[config.mk]
export PLATFORM = asap7
export DESIGN_NAME = imm_gen_pipe
export DESIGN_NICKNAME = d
export VERILOG_FILES = /design/src/rtl/imm_pkg.sv /design/src/rtl/imm_decode.sv /design/src/rtl/imm_gen_pipe.sv
export SDC_FILE = /design/constraint.sdc
export NUM_CORES = 1
export LEC_CHECK = 0
export BUFFER_PORTS_ARGS = -buffer_cell BUFx4_ASAP7_75t_R
export CAP_MARGIN = 20
export CORE_MARGIN = 2.5
export CORE_UTILIZATION = 55
export CORNER = BC
export CTS_BUF_LIST = BUFx8_ASAP7_75t_R
export DETAILED_ROUTE_END_ITERATION = 12
export GPL_TIMING_DRIVEN = 1
export PLACE_DENSITY = 0.79
export SKIP_CTS_REPAIR_TIMING = 1
export SYNTH_ARGS = -nofsm -noshare
export SYNTH_HDL_FRONTEND = slang
export SYNTH_SLANG_ARGS = --single-unit
[constraint.sdc]
# times in ps, capacitances in fF
create_clock -name clk -period 300 [get_ports clk]
set_clock_uncertainty 20 [all_clocks]
set_input_delay 90 -clock clk [delete_from_list [all_inputs] [get_ports clk]]
set_output_delay 90 -clock clk [all_outputs]
set_load 2 [all_outputs]
[src/rtl/imm_pkg.sv]
// Shared types and opcode constants for the LEGv8 immediate generator.
// Each format is matched by comparing a fixed-width prefix of the
// instruction word against the constants below.
package imm_pkg;

    // Instruction format reported alongside each immediate
    typedef enum logic [2:0] {
        FMT_NONE  = 3'd0,
        FMT_D     = 3'd1,
        FMT_CB    = 3'd2,
        FMT_B     = 3'd3,
        FMT_I     = 3'd4,
        FMT_SHIFT = 3'd5,
        FMT_MOV   = 3'd6
    } fmt_e;

    // D-format loads/stores: opcode in instr[31:21]
    localparam logic [10:0] OPC_LDUR  = 11'h7C2;
    localparam logic [10:0] OPC_STUR  = 11'h7C0;

    // Compare-and-branch: opcode in instr[31:24]
    localparam logic [7:0]  OPC_CBZ   = 8'hB4;
    localparam logic [7:0]  OPC_CBNZ  = 8'hB5;

    // Unconditional branch: opcode in instr[31:26]
    localparam logic [5:0]  OPC_B     = 6'b000101;

    // Arithmetic immediates: opcode in instr[31:22]
    localparam logic [9:0]  OPC_ADDI  = 10'h244;
    localparam logic [9:0]  OPC_SUBI  = 10'h344;

    // Shifts by immediate: opcode in instr[31:21]
    localparam logic [10:0] OPC_LSL   = 11'h69B;
    localparam logic [10:0] OPC_LSR   = 11'h69A;

    // Wide move: opcode in instr[31:23], hw field in instr[22:21]
    localparam logic [8:0]  OPC_MOVZ  = 9'h1A5;

    // Immediate field widths
    localparam int D_IMM_W   = 9;
    localparam int CB_IMM_W  = 19;
    localparam int B_IMM_W   = 26;
    localparam int I_IMM_W   = 12;
    localparam int SH_IMM_W  = 6;
    localparam int MOV_IMM_W = 16;

endpackage

[src/rtl/imm_decode.sv]
// Combinational instruction classifier and immediate extractor.
// Produces the N-bit immediate, its format and an illegal flag for a
// single 32-bit instruction word. Branch offsets are optionally scaled
// from words to bytes after sign extension.
module imm_decode
    import imm_pkg::*;
#(
    parameter int N        = 64,
    parameter bit BR_SHIFT = 1'b1
) (
    input  logic [31:0]  instr,
    output logic [N-1:0] imm,
    output fmt_e         fmt,
    output logic         illegal
);

    logic                    is_d;
    logic                    is_cb;
    logic                    is_b;
    logic                    is_i;
    logic                    is_sh;
    logic                    is_mov;

    logic signed [D_IMM_W-1:0]  d_raw;
    logic signed [CB_IMM_W-1:0] cb_raw;
    logic signed [B_IMM_W-1:0]  b_raw;

    logic signed [N-1:0]     d_ext;
    logic signed [N-1:0]     cb_ext;
    logic signed [N-1:0]     b_ext;
    logic signed [N-1:0]     cb_imm;
    logic signed [N-1:0]     b_imm;

    logic [N-1:0]            i_imm;
    logic [N-1:0]            sh_imm;
    logic [N-1:0]            mov_base;
    logic [N-1:0]            mov_imm;
    logic [5:0]              mov_sh;

    // Rt/Rd field carries no immediate bits in any format
    logic                    unused_rt;
    assign unused_rt = ^instr[4:0];

    // Opcode prefix matches for every recognised format
    always_comb begin
        is_d   = (instr[31:21] == OPC_LDUR) || (instr[31:21] == OPC_STUR);
        is_cb  = (instr[31:24] == OPC_CBZ)  || (instr[31:24] == OPC_CBNZ);
        is_b   = (instr[31:26] == OPC_B);
        is_i   = (instr[31:22] == OPC_ADDI) || (instr[31:22] == OPC_SUBI);
        is_sh  = (instr[31:21] == OPC_LSL)  || (instr[31:21] == OPC_LSR);
        is_mov = (instr[31:23] == OPC_MOVZ);
    end

    // Sign-extend the signed fields, then scale branch offsets at width N
    always_comb begin
        d_raw  = instr[20:12];
        cb_raw = instr[23:5];
        b_raw  = instr[25:0];

        d_ext  = {{(N-D_IMM_W){d_raw[D_IMM_W-1]}}, d_raw};
        cb_ext = {{(N-CB_IMM_W){cb_raw[CB_IMM_W-1]}}, cb_raw};
        b_ext  = {{(N-B_IMM_W){b_raw[B_IMM_W-1]}}, b_raw};

        if (BR_SHIFT) begin
            cb_imm = cb_ext <<< 2;
            b_imm  = b_ext <<< 2;
        end else begin
            cb_imm = cb_ext;
            b_imm  = b_ext;
        end
    end

    // Zero-extend the unsigned fields; MOVZ places its 16 bits by hw*16,
    // with anything shifted past bit N-1 discarded
    always_comb begin
        i_imm    = {{(N-I_IMM_W){1'b0}}, instr[21:10]};
        sh_imm   = {{(N-SH_IMM_W){1'b0}}, instr[15:10]};
        mov_base = {{(N-MOV_IMM_W){1'b0}}, instr[20:5]};
        mov_sh   = {instr[22:21], 4'b0000};
        mov_imm  = mov_base << mov_sh;
    end

    // First matching format wins, in D, CB, B, I, SHIFT, MOV order
    always_comb begin
        imm     = '0;
        fmt     = FMT_NONE;
        illegal = 1'b0;
        if (is_d) begin
            imm = d_ext;
            fmt = FMT_D;
        end else if (is_cb) begin
            imm = cb_imm;
            fmt = FMT_CB;
        end else if (is_b) begin
            imm = b_imm;
            fmt = FMT_B;
        end else if (is_i) begin
            imm = i_imm;
            fmt = FMT_I;
        end else if (is_sh) begin
            imm = sh_imm;
            fmt = FMT_SHIFT;
        end else if (is_mov) begin
            imm = mov_imm;
            fmt = FMT_MOV;
        end else begin
            illegal = 1'b1;
        end
    end

endmodule

[src/rtl/imm_gen_pipe.sv]
// Pipelined immediate generator: decodes each accepted instruction and
// queues {imm, fmt, illegal, tag} in a DEPTH-entry FIFO between fetch and
// decode. in_ready is a register so no combinational path exists from
// out_ready back to fetch; the cost is that a full FIFO cannot accept in
// the same cycle it is popped.
module imm_gen_pipe
    import imm_pkg::*;
#(
    parameter int N        = 64,
    parameter int DEPTH    = 2,
    parameter int TAG_W    = 64,
    parameter bit BR_SHIFT = 1'b1
) (
    input  logic             clk,
    input  logic             reset,
    input  logic             flush,
    input  logic             in_valid,
    output logic             in_ready,
    input  logic [31:0]      instr,
    input  logic [TAG_W-1:0] in_tag,
    output logic             out_valid,
    input  logic             out_ready,
    output logic [N-1:0]     out_imm,
    output fmt_e             out_fmt,
    output logic             out_illegal,
    output logic [TAG_W-1:0] out_tag
);

    localparam int PTR_W = (DEPTH > 1) ? $clog2(DEPTH) : 1;
    localparam int CNT_W = PTR_W + 1;
    localparam logic [CNT_W-1:0] DEPTH_C = CNT_W'(DEPTH);
    localparam logic [PTR_W-1:0] PTR_ONE = PTR_W'(1);
    localparam logic [CNT_W-1:0] CNT_ONE = CNT_W'(1);

    // Decoder outputs for the instruction currently offered
    logic [N-1:0]     dec_imm;
    fmt_e             dec_fmt;
    logic             dec_illegal;

    // Control state
    logic [PTR_W-1:0] wr_ptr_q, wr_ptr_d;
    logic [PTR_W-1:0] rd_ptr_q, rd_ptr_d;
    logic [CNT_W-1:0] count_q, count_d;
    logic             in_ready_q;

    // FIFO storage (data only, never reset)
    logic [N-1:0]     imm_mem_q [DEPTH];
    fmt_e             fmt_mem_q [DEPTH];
    logic             ill_mem_q [DEPTH];
    logic [TAG_W-1:0] tag_mem_q [DEPTH];

    logic             head_valid;
    logic             push;
    logic             pop;

    imm_decode #(
        .N        (N),
        .BR_SHIFT (BR_SHIFT)
    ) u_decode (
        .instr   (instr),
        .imm     (dec_imm),
        .fmt     (dec_fmt),
        .illegal (dec_illegal)
    );

    // Handshake qualification; flush suppresses both transfers
    always_comb begin
        head_valid = (count_q != '0);
        push       = in_valid && in_ready_q && !flush;
        pop        = head_valid && out_ready && !flush;
    end

    // Next pointer and occupancy; flush empties the FIFO outright
    always_comb begin
        wr_ptr_d = wr_ptr_q;
        rd_ptr_d = rd_ptr_q;
        count_d  = count_q;
        if (flush) begin
            wr_ptr_d = '0;
            rd_ptr_d = '0;
            count_d  = '0;
        end else begin
            if (push) begin
                wr_ptr_d = wr_ptr_q + PTR_ONE;
            end
            if (pop) begin
                rd_ptr_d = rd_ptr_q + PTR_ONE;
            end
            case ({push, pop})
                2'b10:   count_d = count_q + CNT_ONE;
                2'b01:   count_d = count_q - CNT_ONE;
                default: count_d = count_q;
            endcase
        end
    end

    // Control registers; in_ready is precomputed from next occupancy
    always_ff @(posedge clk or posedge reset) begin
        if (reset) begin
            wr_ptr_q   <= '0;
            rd_ptr_q   <= '0;
            count_q    <= '0;
            in_ready_q <= 1'b1;
        end else begin
            wr_ptr_q   <= wr_ptr_d;
            rd_ptr_q   <= rd_ptr_d;
            count_q    <= count_d;
            in_ready_q <= (count_d < DEPTH_C);
        end
    end

    // Capture the decoded entry at the write pointer on every push
    always_ff @(posedge clk) begin
        if (push) begin
            imm_mem_q[wr_ptr_q] <= dec_imm;
            fmt_mem_q[wr_ptr_q] <= dec_fmt;
            ill_mem_q[wr_ptr_q] <= dec_illegal;
            tag_mem_q[wr_ptr_q] <= in_tag;
        end
    end

    // Present the head entry, forcing data to zero while nothing is valid
    always_comb begin
        in_ready    = in_ready_q;
        out_valid   = head_valid;
        out_imm     = '0;
        out_fmt     = FMT_NONE;
        out_illegal = 1'b0;
        out_tag     = '0;
        if (head_valid) begin
            out_imm     = imm_mem_q[rd_ptr_q];
            out_fmt     = fmt_mem_q[rd_ptr_q];
            out_illegal = ill_mem_q[rd_ptr_q];
            out_tag     = tag_mem_q[rd_ptr_q];
        end
    end

endmodule

==> results.sh, run 1 <==
export IMPL_grt_pass1_wl_um=7440
export IMPL_syn_inst=1559
export IMPL_cts_root_buf="BUFx8"
export IMPL_leakagePower_nw=160
export IMPL_ir_drop_uv=5330
export IMPL_rsz0062_at_grt="true"
export IMPL_r2r_end="tag_mem_q[1][16]"
export IMPL_vias_per_cell=7.82
export IMPL_port_buffers=234
export IMPL_wire_per_inst_um=2.59
export IMPL_slew_headroom=0.656
export IMPL_syn_to_final_growth_pct=19.2
export IMPL_hold_viol_final=0
export IMPL_async_reset_ff_frac=0.0186
export IMPL_drv_cap=0
export IMPL_cts_tree="built"
export IMPL_p_per_area_nw_per_um2=19800
export IMPL_synth_seq_cells=269
export IMPL_rr_startpoint="in_ready"
export IMPL_hold_path_class="primary input to asynchronous set/reset pin"
export IMPL_synth_avg_cell_area_um2=0.126
export IMPL_ys_dominant_reg_cell="DFFHQNx1"
export IMPL_final_antenna_net_count=0
export IMPL_numCtsBuffers=31
export IMPL_yosys_cell_types_count=40
export IMPL_critPathCaptureType="output pin"
export IMPL_ys_warn_count=1
export IMPL_fin_crit_sh=1.15
export IMPL_endpoint="out_imm[14]"
export IMPL_start_util=0.560
export IMPL_fp_dieW_um=23.9
export IMPL_slew_viol_final=0
export IMPL_grt_usage=0.100
export IMPL_startpoint="count_q[1]"
export IMPL_n_antenna_cell=0
export IMPL_worstPathArrival_ps=234
export IMPL_clock_path_buffers=3
export IMPL_firstDrtPassIters=4
export IMPL_die_area_um2=572
export IMPL_crit_path_max_incr_delay_ps=58
export IMPL_status="complete, but fails checks"
export IMPL_reg2reg_depth=6
export IMPL_hpwl_um=3560
export IMPL_fin_nets=1879
export IMPL_die_h_um=23.9
export IMPL_gp_congestion=0.578
export IMPL_crit_type="register to output pin"
export IMPL_path_cells="NAND2x2 -> BUFx6f -> BUFx12f -> OA211x2 -> BUFx4f"
export IMPL_fmax_mhz=2910
export IMPL_grt_max_degree=65
export IMPL_ys_seq_area_frac=0.401
export IMPL_clkSinkCount=269
export IMPL_cp_start_kind="register"
export IMPL_drt_iter0_drc=442
export IMPL_fin_area_um2=235
export IMPL_layout_common_cells="DFFHQNx1, NAND2x1, BUFx4, INVx1, OA211x2"
export IMPL_critPathTopFamily="flip-flops"
export IMPL_crit_buf_inv=3
export IMPL_fp_coreArea_um2=351
export IMPL_clkTransAtPathRegs_ps=12
export IMPL_placed_cell_area_um2=223
export IMPL_htreeDepth=1
export IMPL_routed_wl_um=5020
export IMPL_worstMarginPinSlew_ps=110
export IMPL_required_ps=190
export IMPL_rows=69
export IMPL_fin_crit_ps=344
export IMPL_drc_errors=0
export IMPL_route_vias_total=15157
export IMPL_crit_fanout=27
export IMPL_cp_slowest_cell="DFFASRHQNx1"
export IMPL_failed_checks="setup timing"
export IMPL_final_common_cell="DFFHQNx1"
export IMPL_setup_slack_ps=-44.0
export IMPL_clock_latency_ps=64
export IMPL_setup_viol=133
export IMPL_holdWs_ps=15.5
export IMPL_grt_pass1_vias=13662
export IMPL_syn_area_um2=197
export IMPL_drive_gt1_frac=0.440
export IMPL_grt_overflow=0
export IMPL_cp_depth=5
export IMPL_regToRegSetupSlack_ps=52
export IMPL_io_pins=235
cell families after synthesis:
family / Yosys count / synth area share
compound gates: 468 / 0.268
other cells: 1 / 0.000222
simple gates: 532 / 0.242
flops: 269 / 0.401
xor+xnor: 2 / 0.00163
buf+inv: 287 / 0.0868
through the flow:
step | TNS (ps) | setup slack, ps | instances | power, mW | utilization
finish | -4992 | -44.0 | 1937 | 4.66 | 0.668
global route | -5955 | -52.8 | 1937 | 4.79 | 0.668
CTS | -5600 | -50.8 | 1927 | 4.62 | 0.656
detailed placement | 0 | 4.59 | 1873 | 3.55 | 0.635
global placement | 0 | 6.86 | 1873 | 3.54 | 0.635
floorplan | 0 | 32.1 | 1563 | 3.24 | -
power by group:
group,switching (mW),internal (mW),total (mW)
sequential,0.188,1.95,2.14
combinational,0.596,0.836,1.43
clock,0.488,0.598,1.09
total,1.27,3.38,4.66
cells in the mapped netlist, drive strengths merged, types with 5 or more instances:
master	count	area share
AND3	48	0.021
AO21	136	0.060
OA21	101	0.052
AND5	8	0.0047
DFFASRHQN	5	0.0096
OA31	15	0.017
OA22	7	0.0052
OR3	21	0.0094
INV	152	0.034
NAND2	200	0.089
AO33	7	0.0052
AO22	10	0.0067
AO221	45	0.033
AND2	83	0.037
DFFHQN	264	0.39
OR2	63	0.028
NOR2	72	0.032
AND4	29	0.015
BUF	135	0.053
OA211	138	0.082
worst reg2reg max path, stage delays in order, from the launching register on:
cell and delay (ps):
DFFASRHQNx1 42, INVx2 12, NAND2x1 12, BUFx3 19
OR3x2 43, BUFx24 32, AO21x1 64
worst min-delay path by stage:
stage	startpoint	to	cells past startpoint
2_1_floorplan	imm_mem_q[1][22]	imm_mem_q[1][22]	1
3_3_place_gp	imm_mem_q[1][22]	imm_mem_q[1][22]	1
3_5_place_dp	imm_mem_q[0][22]	imm_mem_q[0][22]	1
4_1_cts	reset	count_q[1]	2
5_1_grt	reset	count_q[1]	2
6_report	reset	count_q[1]	2
state kept, by name (all words and copies together) (netlist names):
name,cells
fmt_mem_q,6
rd_ptr_q,1
imm_mem_q,128
in_ready,1
ill_mem_q,2
tag_mem_q,128
wr_ptr_q,1
count_q,2
cell type report:
class | instances | area [um^2]
Fill cell | 1863 | 116
Multi-Input combinational cell | 1002 | 101
Sequential cell | 269 | 78.9
Timing Repair Buffer | 317 | 36.2
Clock buffer | 39 | 6.82
Inverter | 152 | 6.71
Tap cell | 138 | 4.02
Clock inverter | 15 | 0.787
Tie cell | 5 | 0.219
metal layers:
metal,vias up,track usage,wire length [um]
M1,5769,-,-
M2,8042,0.222,1770
M3,1127,0.193,2270
M4,219,0.0411,664
M5,0,0.0339,321
M6,0,0,0
M7,-,0,0
No activity file was read; power rests on OpenSTA's default activity.
==> run 2: changes to the inputs <==
--- a/config.mk
+++ b/config.mk
@@ -13,7 +13,7 @@
 export CTS_BUF_LIST = BUFx8_ASAP7_75t_R
 export DETAILED_ROUTE_END_ITERATION = 12
 export GPL_TIMING_DRIVEN = 1
-export PLACE_DENSITY = 0.79
+export PLACE_DENSITY = 0.85
 export SKIP_CTS_REPAIR_TIMING = 1
 export SYNTH_ARGS = -nofsm -noshare
 export SYNTH_HDL_FRONTEND = slang
==> results.sh, run 2 (synthesis results as in run 1) <==
export IMPL_p_total_mw=4.77
export IMPL_n_fill_cell=1601
export IMPL_cp_slowest_cell="DFFASRHQNx1"
export IMPL_leakagePower_nw=182
export IMPL_reg2reg_depth=5
export IMPL_ir_drop_uv=5070
export IMPL_fp_coreArea_um2=351
export IMPL_gp_congestion=0.575
export IMPL_regToRegSetupSlack_ps=53
export IMPL_worstMarginPinSlew_ps=146
export IMPL_worstPathArrival_ps=227
export IMPL_fin_crit_ps=337
export IMPL_startpoint="count_q[0]"
export IMPL_final_common_cell="DFFHQNx1"
export IMPL_fin_nets=1906
export IMPL_fin_crit_sh=1.12
export IMPL_grt_max_degree=113
export IMPL_endpoint="out_tag[35]"
export IMPL_setup_slack_ps=-36.6
export IMPL_cp_start_kind="register"
export IMPL_slew_headroom=0.543
export IMPL_vias_per_cell=7.92
export IMPL_crit_buf_inv=3
export IMPL_r2r_end="imm_mem_q[1][47]"
export IMPL_grt_usage=0.0981
export IMPL_clkTransAtPathRegs_ps=13
export IMPL_hpwl_um=3520
export IMPL_n_antenna_cell=0
export IMPL_reg_top3="imm_mem_q: 128 flops, tag_mem_q: 128 flops, fmt_mem_q: 6 flops"
export IMPL_fin_tns_setup_ps=-4163
export IMPL_critPathCaptureType="output pin"
export IMPL_fmax_mhz=2970
export IMPL_status="complete, but fails checks"
export IMPL_required_ps=190
export IMPL_critPathTopFamily="buffers and inverters"
export IMPL_clock_path_buffers=3
export IMPL_grt_pass1_vias=13548
export IMPL_preCtsSetupSlack_ps=2.99
export IMPL_layout_common_cells="DFFHQNx1, INVx1, NAND2x1, OA211x2, AO21x1"
export IMPL_route_vias_total=15570
export IMPL_holdWs_ps=12.9
export IMPL_failed_checks="setup timing"
export IMPL_rows=69
export IMPL_die_h_um=23.9
export IMPL_rr_startpoint="wr_ptr_q"
export IMPL_io_pins=235
export IMPL_hold_viol_final=0
export IMPL_path_cells="NAND2x2 -> BUFx3 -> BUFx12f -> OA211x2 -> BUFx4"
export IMPL_drv_cap=0
export IMPL_firstDrtPassIters=5
export IMPL_drc_errors=0
export IMPL_setup_viol=133
export IMPL_final_antenna_net_count=0
export IMPL_cts_root_buf="BUFx8"
export IMPL_start_util=0.560
export IMPL_slew_viol_final=0
export IMPL_die_area_um2=572
export IMPL_fp_dieW_um=23.9
export IMPL_final_util=0.705
export IMPL_cts_tree="built"
export IMPL_hold_path_class="primary input to asynchronous set/reset pin"
export IMPL_crit_type="register to output pin"
export IMPL_drt_iter0_drc=526
export IMPL_p_per_area_nw_per_um2=19300
export IMPL_clock_latency_ps=66
export IMPL_clkSinkCount=269
export IMPL_wire_per_inst_um=2.74
export IMPL_crit_fanout=23
export IMPL_rsz0062_at_grt="true"
export IMPL_syn_to_final_growth_pct=25.8
export IMPL_cp_depth=5
export IMPL_routed_wl_um=5380
export IMPL_port_buffers=234
export IMPL_htreeDepth=1
export IMPL_crit_path_max_incr_delay_ps=52
export IMPL_numCtsBuffers=31
export IMPL_drive_gt1_frac=0.475
export IMPL_grt_pass1_wl_um=7300
export IMPL_grt_overflow=0
==> run 2: cell count changes in the layout (fill, tap and decap cells not counted), sizes merged <==
cell   delta
BUF      +21
INV       +8
NAND2     +1
==> run 2: cell type report <==
| class | count | area, um^2 | area share |
|---|---|---|---|
| Inverter | 152 | 6.71 | 0.0271 |
| Tie cell | 5 | 0.219 | 0.000883 |
| Clock inverter | 23 | 1.14 | 0.00459 |
| Sequential cell | 269 | 78.9 | 0.319 |
| Clock buffer | 34 | 5.95 | 0.0240 |
| Multi-Input combinational cell | 1003 | 104 | 0.421 |
| Timing Repair Buffer | 343 | 46.3 | 0.187 |
| Tap cell | 138 | 4.02 | 0.0163 |
==> run 2: worst min path at each step <==
stage / startpoint / cells after the start / end / slack [ps]
2_1_floorplan: imm_mem_q[1][22] / 1 / imm_mem_q[1][22] / 14
3_3_place_gp: imm_mem_q[1][22] / 1 / imm_mem_q[1][22] / 15
3_5_place_dp: imm_mem_q[1][22] / 1 / imm_mem_q[1][22] / 15
4_1_cts: reset / 2 / count_q[1] / 10
5_1_grt: reset / 2 / count_q[1] / 10
6_report: reset / 2 / count_q[1] / 13
==> run 2: metal layers <==
layer	GRT usage	share of wire	vias to the layer above	wire length, um
M3	0.189	0.46	1306	2480
M1	-	-	5827	-
M5	0.0320	0.056	4	300
M7	0	0	-	0
M6	0	0.00056	2	3
M2	0.216	0.33	8192	1760
M4	0.0438	0.16	239	835
==> run 2: per-stage QoR <==
stage,instances,instance area [um^2]
final,1967,248
after global routing,1967,248
after CTS,1918,229
after detailed placement,1861,222
after global placement,1861,222
after floorplan,1563,197
==> run 2: power by group <==
part / internal, mW / switching, mW / total (mW)
Combinational: 0.942 / 0.641 / 1.58
Sequential: 1.95 / 0.212 / 2.16
Clock: 0.530 / 0.496 / 1.03
Total: 3.42 / 1.35 / 4.77
==> run 3: changes to the inputs <==
==> constraint.sdc (replaced) <==
# times in ps, capacitances in fF
create_clock -name clk -period 300 [get_ports clk]
set_clock_uncertainty 20 [all_clocks]
set_input_delay 45 -clock clk [delete_from_list [all_inputs] [get_ports clk]]
set_output_delay 45 -clock clk [all_outputs]
set_load 2 [all_outputs]
==> results.sh, run 3 (synthesis results as in run 1) <==
export IMPL_status="complete, but fails checks"
export IMPL_failed_checks="setup timing"
export IMPL_comb_power_share=0.313
export IMPL_seq_power_share=0.463
export IMPL_critPathTopFamily="buffers and inverters"
export IMPL_drt_iter0_drc=499
export IMPL_gp_congestion=0.572
export IMPL_critPathCaptureType="output pin"
export IMPL_ir_drop_uv=5080
export IMPL_dp_cells=1838
export IMPL_cts_root_buf="BUFx8"
export IMPL_fin_nets=1994
export IMPL_n_antenna_cell=0
export IMPL_drv_cap=0
export IMPL_leakagePower_nw=160
export IMPL_setup_slack_ps=-2.43
export IMPL_grt_pass1_vias=13455
export IMPL_hpwl_um=3450
export IMPL_crit_buf_inv=3
export IMPL_cts_tree="built"
export IMPL_m2_length_um=1760
export IMPL_required_ps=235
export IMPL_setup_viol=4
export IMPL_port_buffers=234
export IMPL_regToRegSetupSlack_ps=54
export IMPL_final_common_cell="DFFHQNx1"
export IMPL_startpoint="rd_ptr_q"
export IMPL_preCtsSetupSlack_ps=33.1
export IMPL_n_fill_cell=1599
export IMPL_slew_viol_final=0
export IMPL_crit_path_max_incr_delay_ps=46
export IMPL_p_sw_mw=1.29
export IMPL_start_util=0.560
export IMPL_rr_startpoint="wr_ptr_q"
export IMPL_rows=69
export IMPL_internal_power_mw=3.34
export IMPL_clock_latency_ps=66
export IMPL_clkTransAtPathRegs_ps=13
export IMPL_cp_slowest_cell="DFFASRHQNx1"
export IMPL_layoutNonFillerInstCount=2050
export IMPL_cp_start_kind="register"
export IMPL_path_cells="BUFx6f -> BUFx10 -> NAND2x1 -> OA211x2 -> BUFx4"
export IMPL_die_h_um=23.9
export IMPL_route_vias_total=15905
export IMPL_numCtsBuffers=31
export IMPL_final_antenna_net_count=0
export IMPL_fmax_mhz=3310
export IMPL_fin_crit_sh=1.01
export IMPL_final_util=0.684
export IMPL_reg_top3="imm_mem_q: 128 flops, tag_mem_q: 128 flops, fmt_mem_q: 6 flops"
export IMPL_vias_per_cell=7.76
export IMPL_hold_path_endpoint="tag_mem_q[1][55]"
export IMPL_slew_headroom=0.492
export IMPL_worstPathArrival_ps=237
export IMPL_drc_errors=0
export IMPL_worstMarginPinSlew_ps=163
export IMPL_hold_viol_final=0
export IMPL_clkPwrFrac=0.224
export IMPL_die_area_um2=572
export IMPL_drive_gt1_frac=0.479
export IMPL_fin_tns_setup_ps=-6.01
export IMPL_layout_common_cells="DFFHQNx1, BUFx4, NAND2x1, INVx1, BUFx2"
export IMPL_rsz0062_at_grt="true"
export IMPL_htreeDepth=1
export IMPL_grt_pass1_wl_um=7320
export IMPL_wire_per_inst_um=2.57
export IMPL_r2r_end="imm_mem_q[1][51]"
export IMPL_routed_wl_um=5270
export IMPL_io_pins=235
export IMPL_wl_m3_um=2480
export IMPL_fin_crit_ps=302
export IMPL_crit_type="register to output pin"
export IMPL_clock_path_buffers=3
export IMPL_reg2reg_depth=5
export IMPL_switching_share=0.278
export IMPL_whs_path_depth=4
export IMPL_grt_usage=0.0982
export IMPL_grt_overflow=0
export IMPL_cp_depth=5
export IMPL_wl_m4_um=767
export IMPL_clkSinkCount=269
export IMPL_p_per_area_nw_per_um2=19300
export IMPL_grt_max_degree=97
export IMPL_hold_path_class="primary input to register"
export IMPL_hp_start="in_tag[55]"
export IMPL_fp_coreArea_um2=351
export IMPL_crit_fanout=43
export IMPL_firstDrtPassIters=5
export IMPL_fp_dieW_um=23.9
export IMPL_syn_to_final_growth_pct=22.0
## run 3: changes by cell type in the layout (fill, tap and decap cells not counted), moves of 4 or more
cell	previous run	this run
NAND2x1	143	184
INVx1	168	164
NAND2x2	58	17
BUFx3	34	28
BUFx2	0	146
BUFx6f	130	14
BUFx4	134	234
BUFx4f	11	1
BUFx12f	27	1
## run 3: final cells by class
cell class              instances  area (um^2)  area share
repair buffers                431         41.3       0.172
tie cells                       5        0.219    0.000911
multi-input cells            1003          102       0.425
well taps                     138         4.02      0.0168
inverters                     152         6.71      0.0279
clock inverters                16        0.758     0.00316
clock buffers                  36         6.30      0.0262
flip-flops and latches        269         78.9       0.329
## run 3: worst register-to-register path, delay by kind of cell, from the launching register on
kind	cells	stage delay (ps)
buffers and inverters	2	44
DFF	1	47
AOI/OAI and AO/OA	1	16
and+or+nand+nor	2	112
## run 3: power by group through the flow
stage | logic, mW | clock network, mW | registers (mW)
2_1_floorplan | 1.08 | 0 | 2.16
5_1_grt | 1.51 | 1.08 | 2.16
3_3_place_gp | 1.35 | 0 | 2.17
3_5_place_dp | 1.36 | 0 | 2.18
6_report | 1.45 | 1.04 | 2.15
4_1_cts | 1.37 | 1.04 | 2.14
## run 3: worst max-delay path by stage
stage	endpoint
after floorplan	imm_mem_q[1][54]
after global placement	imm_mem_q[1][63]
after detailed placement	imm_mem_q[1][63]
after CTS	out_imm[18]
after global routing	out_imm[19]
final	out_imm[19]
## run 3: stage by stage
stage | cell area, um^2 | power [mW] | hold WS, ps
finish | 240 | 4.63 | 0.801
global route | 240 | 4.76 | -0.151
CTS | 226 | 4.55 | -32.2
detailed placement | 219 | 3.54 | 15.7
global placement | 219 | 3.52 | 15.2
floorplan | 197 | 3.24 | 14.3
## run 3: routing by layer
metal  up-vias  track usage  share of wire
M1        5998            -              -
M2        8388        0.217           0.33
M3        1315        0.191           0.47
M4         204       0.0429           0.15
M5           0       0.0280          0.051
M6           0            0              0
M7           -            0              0
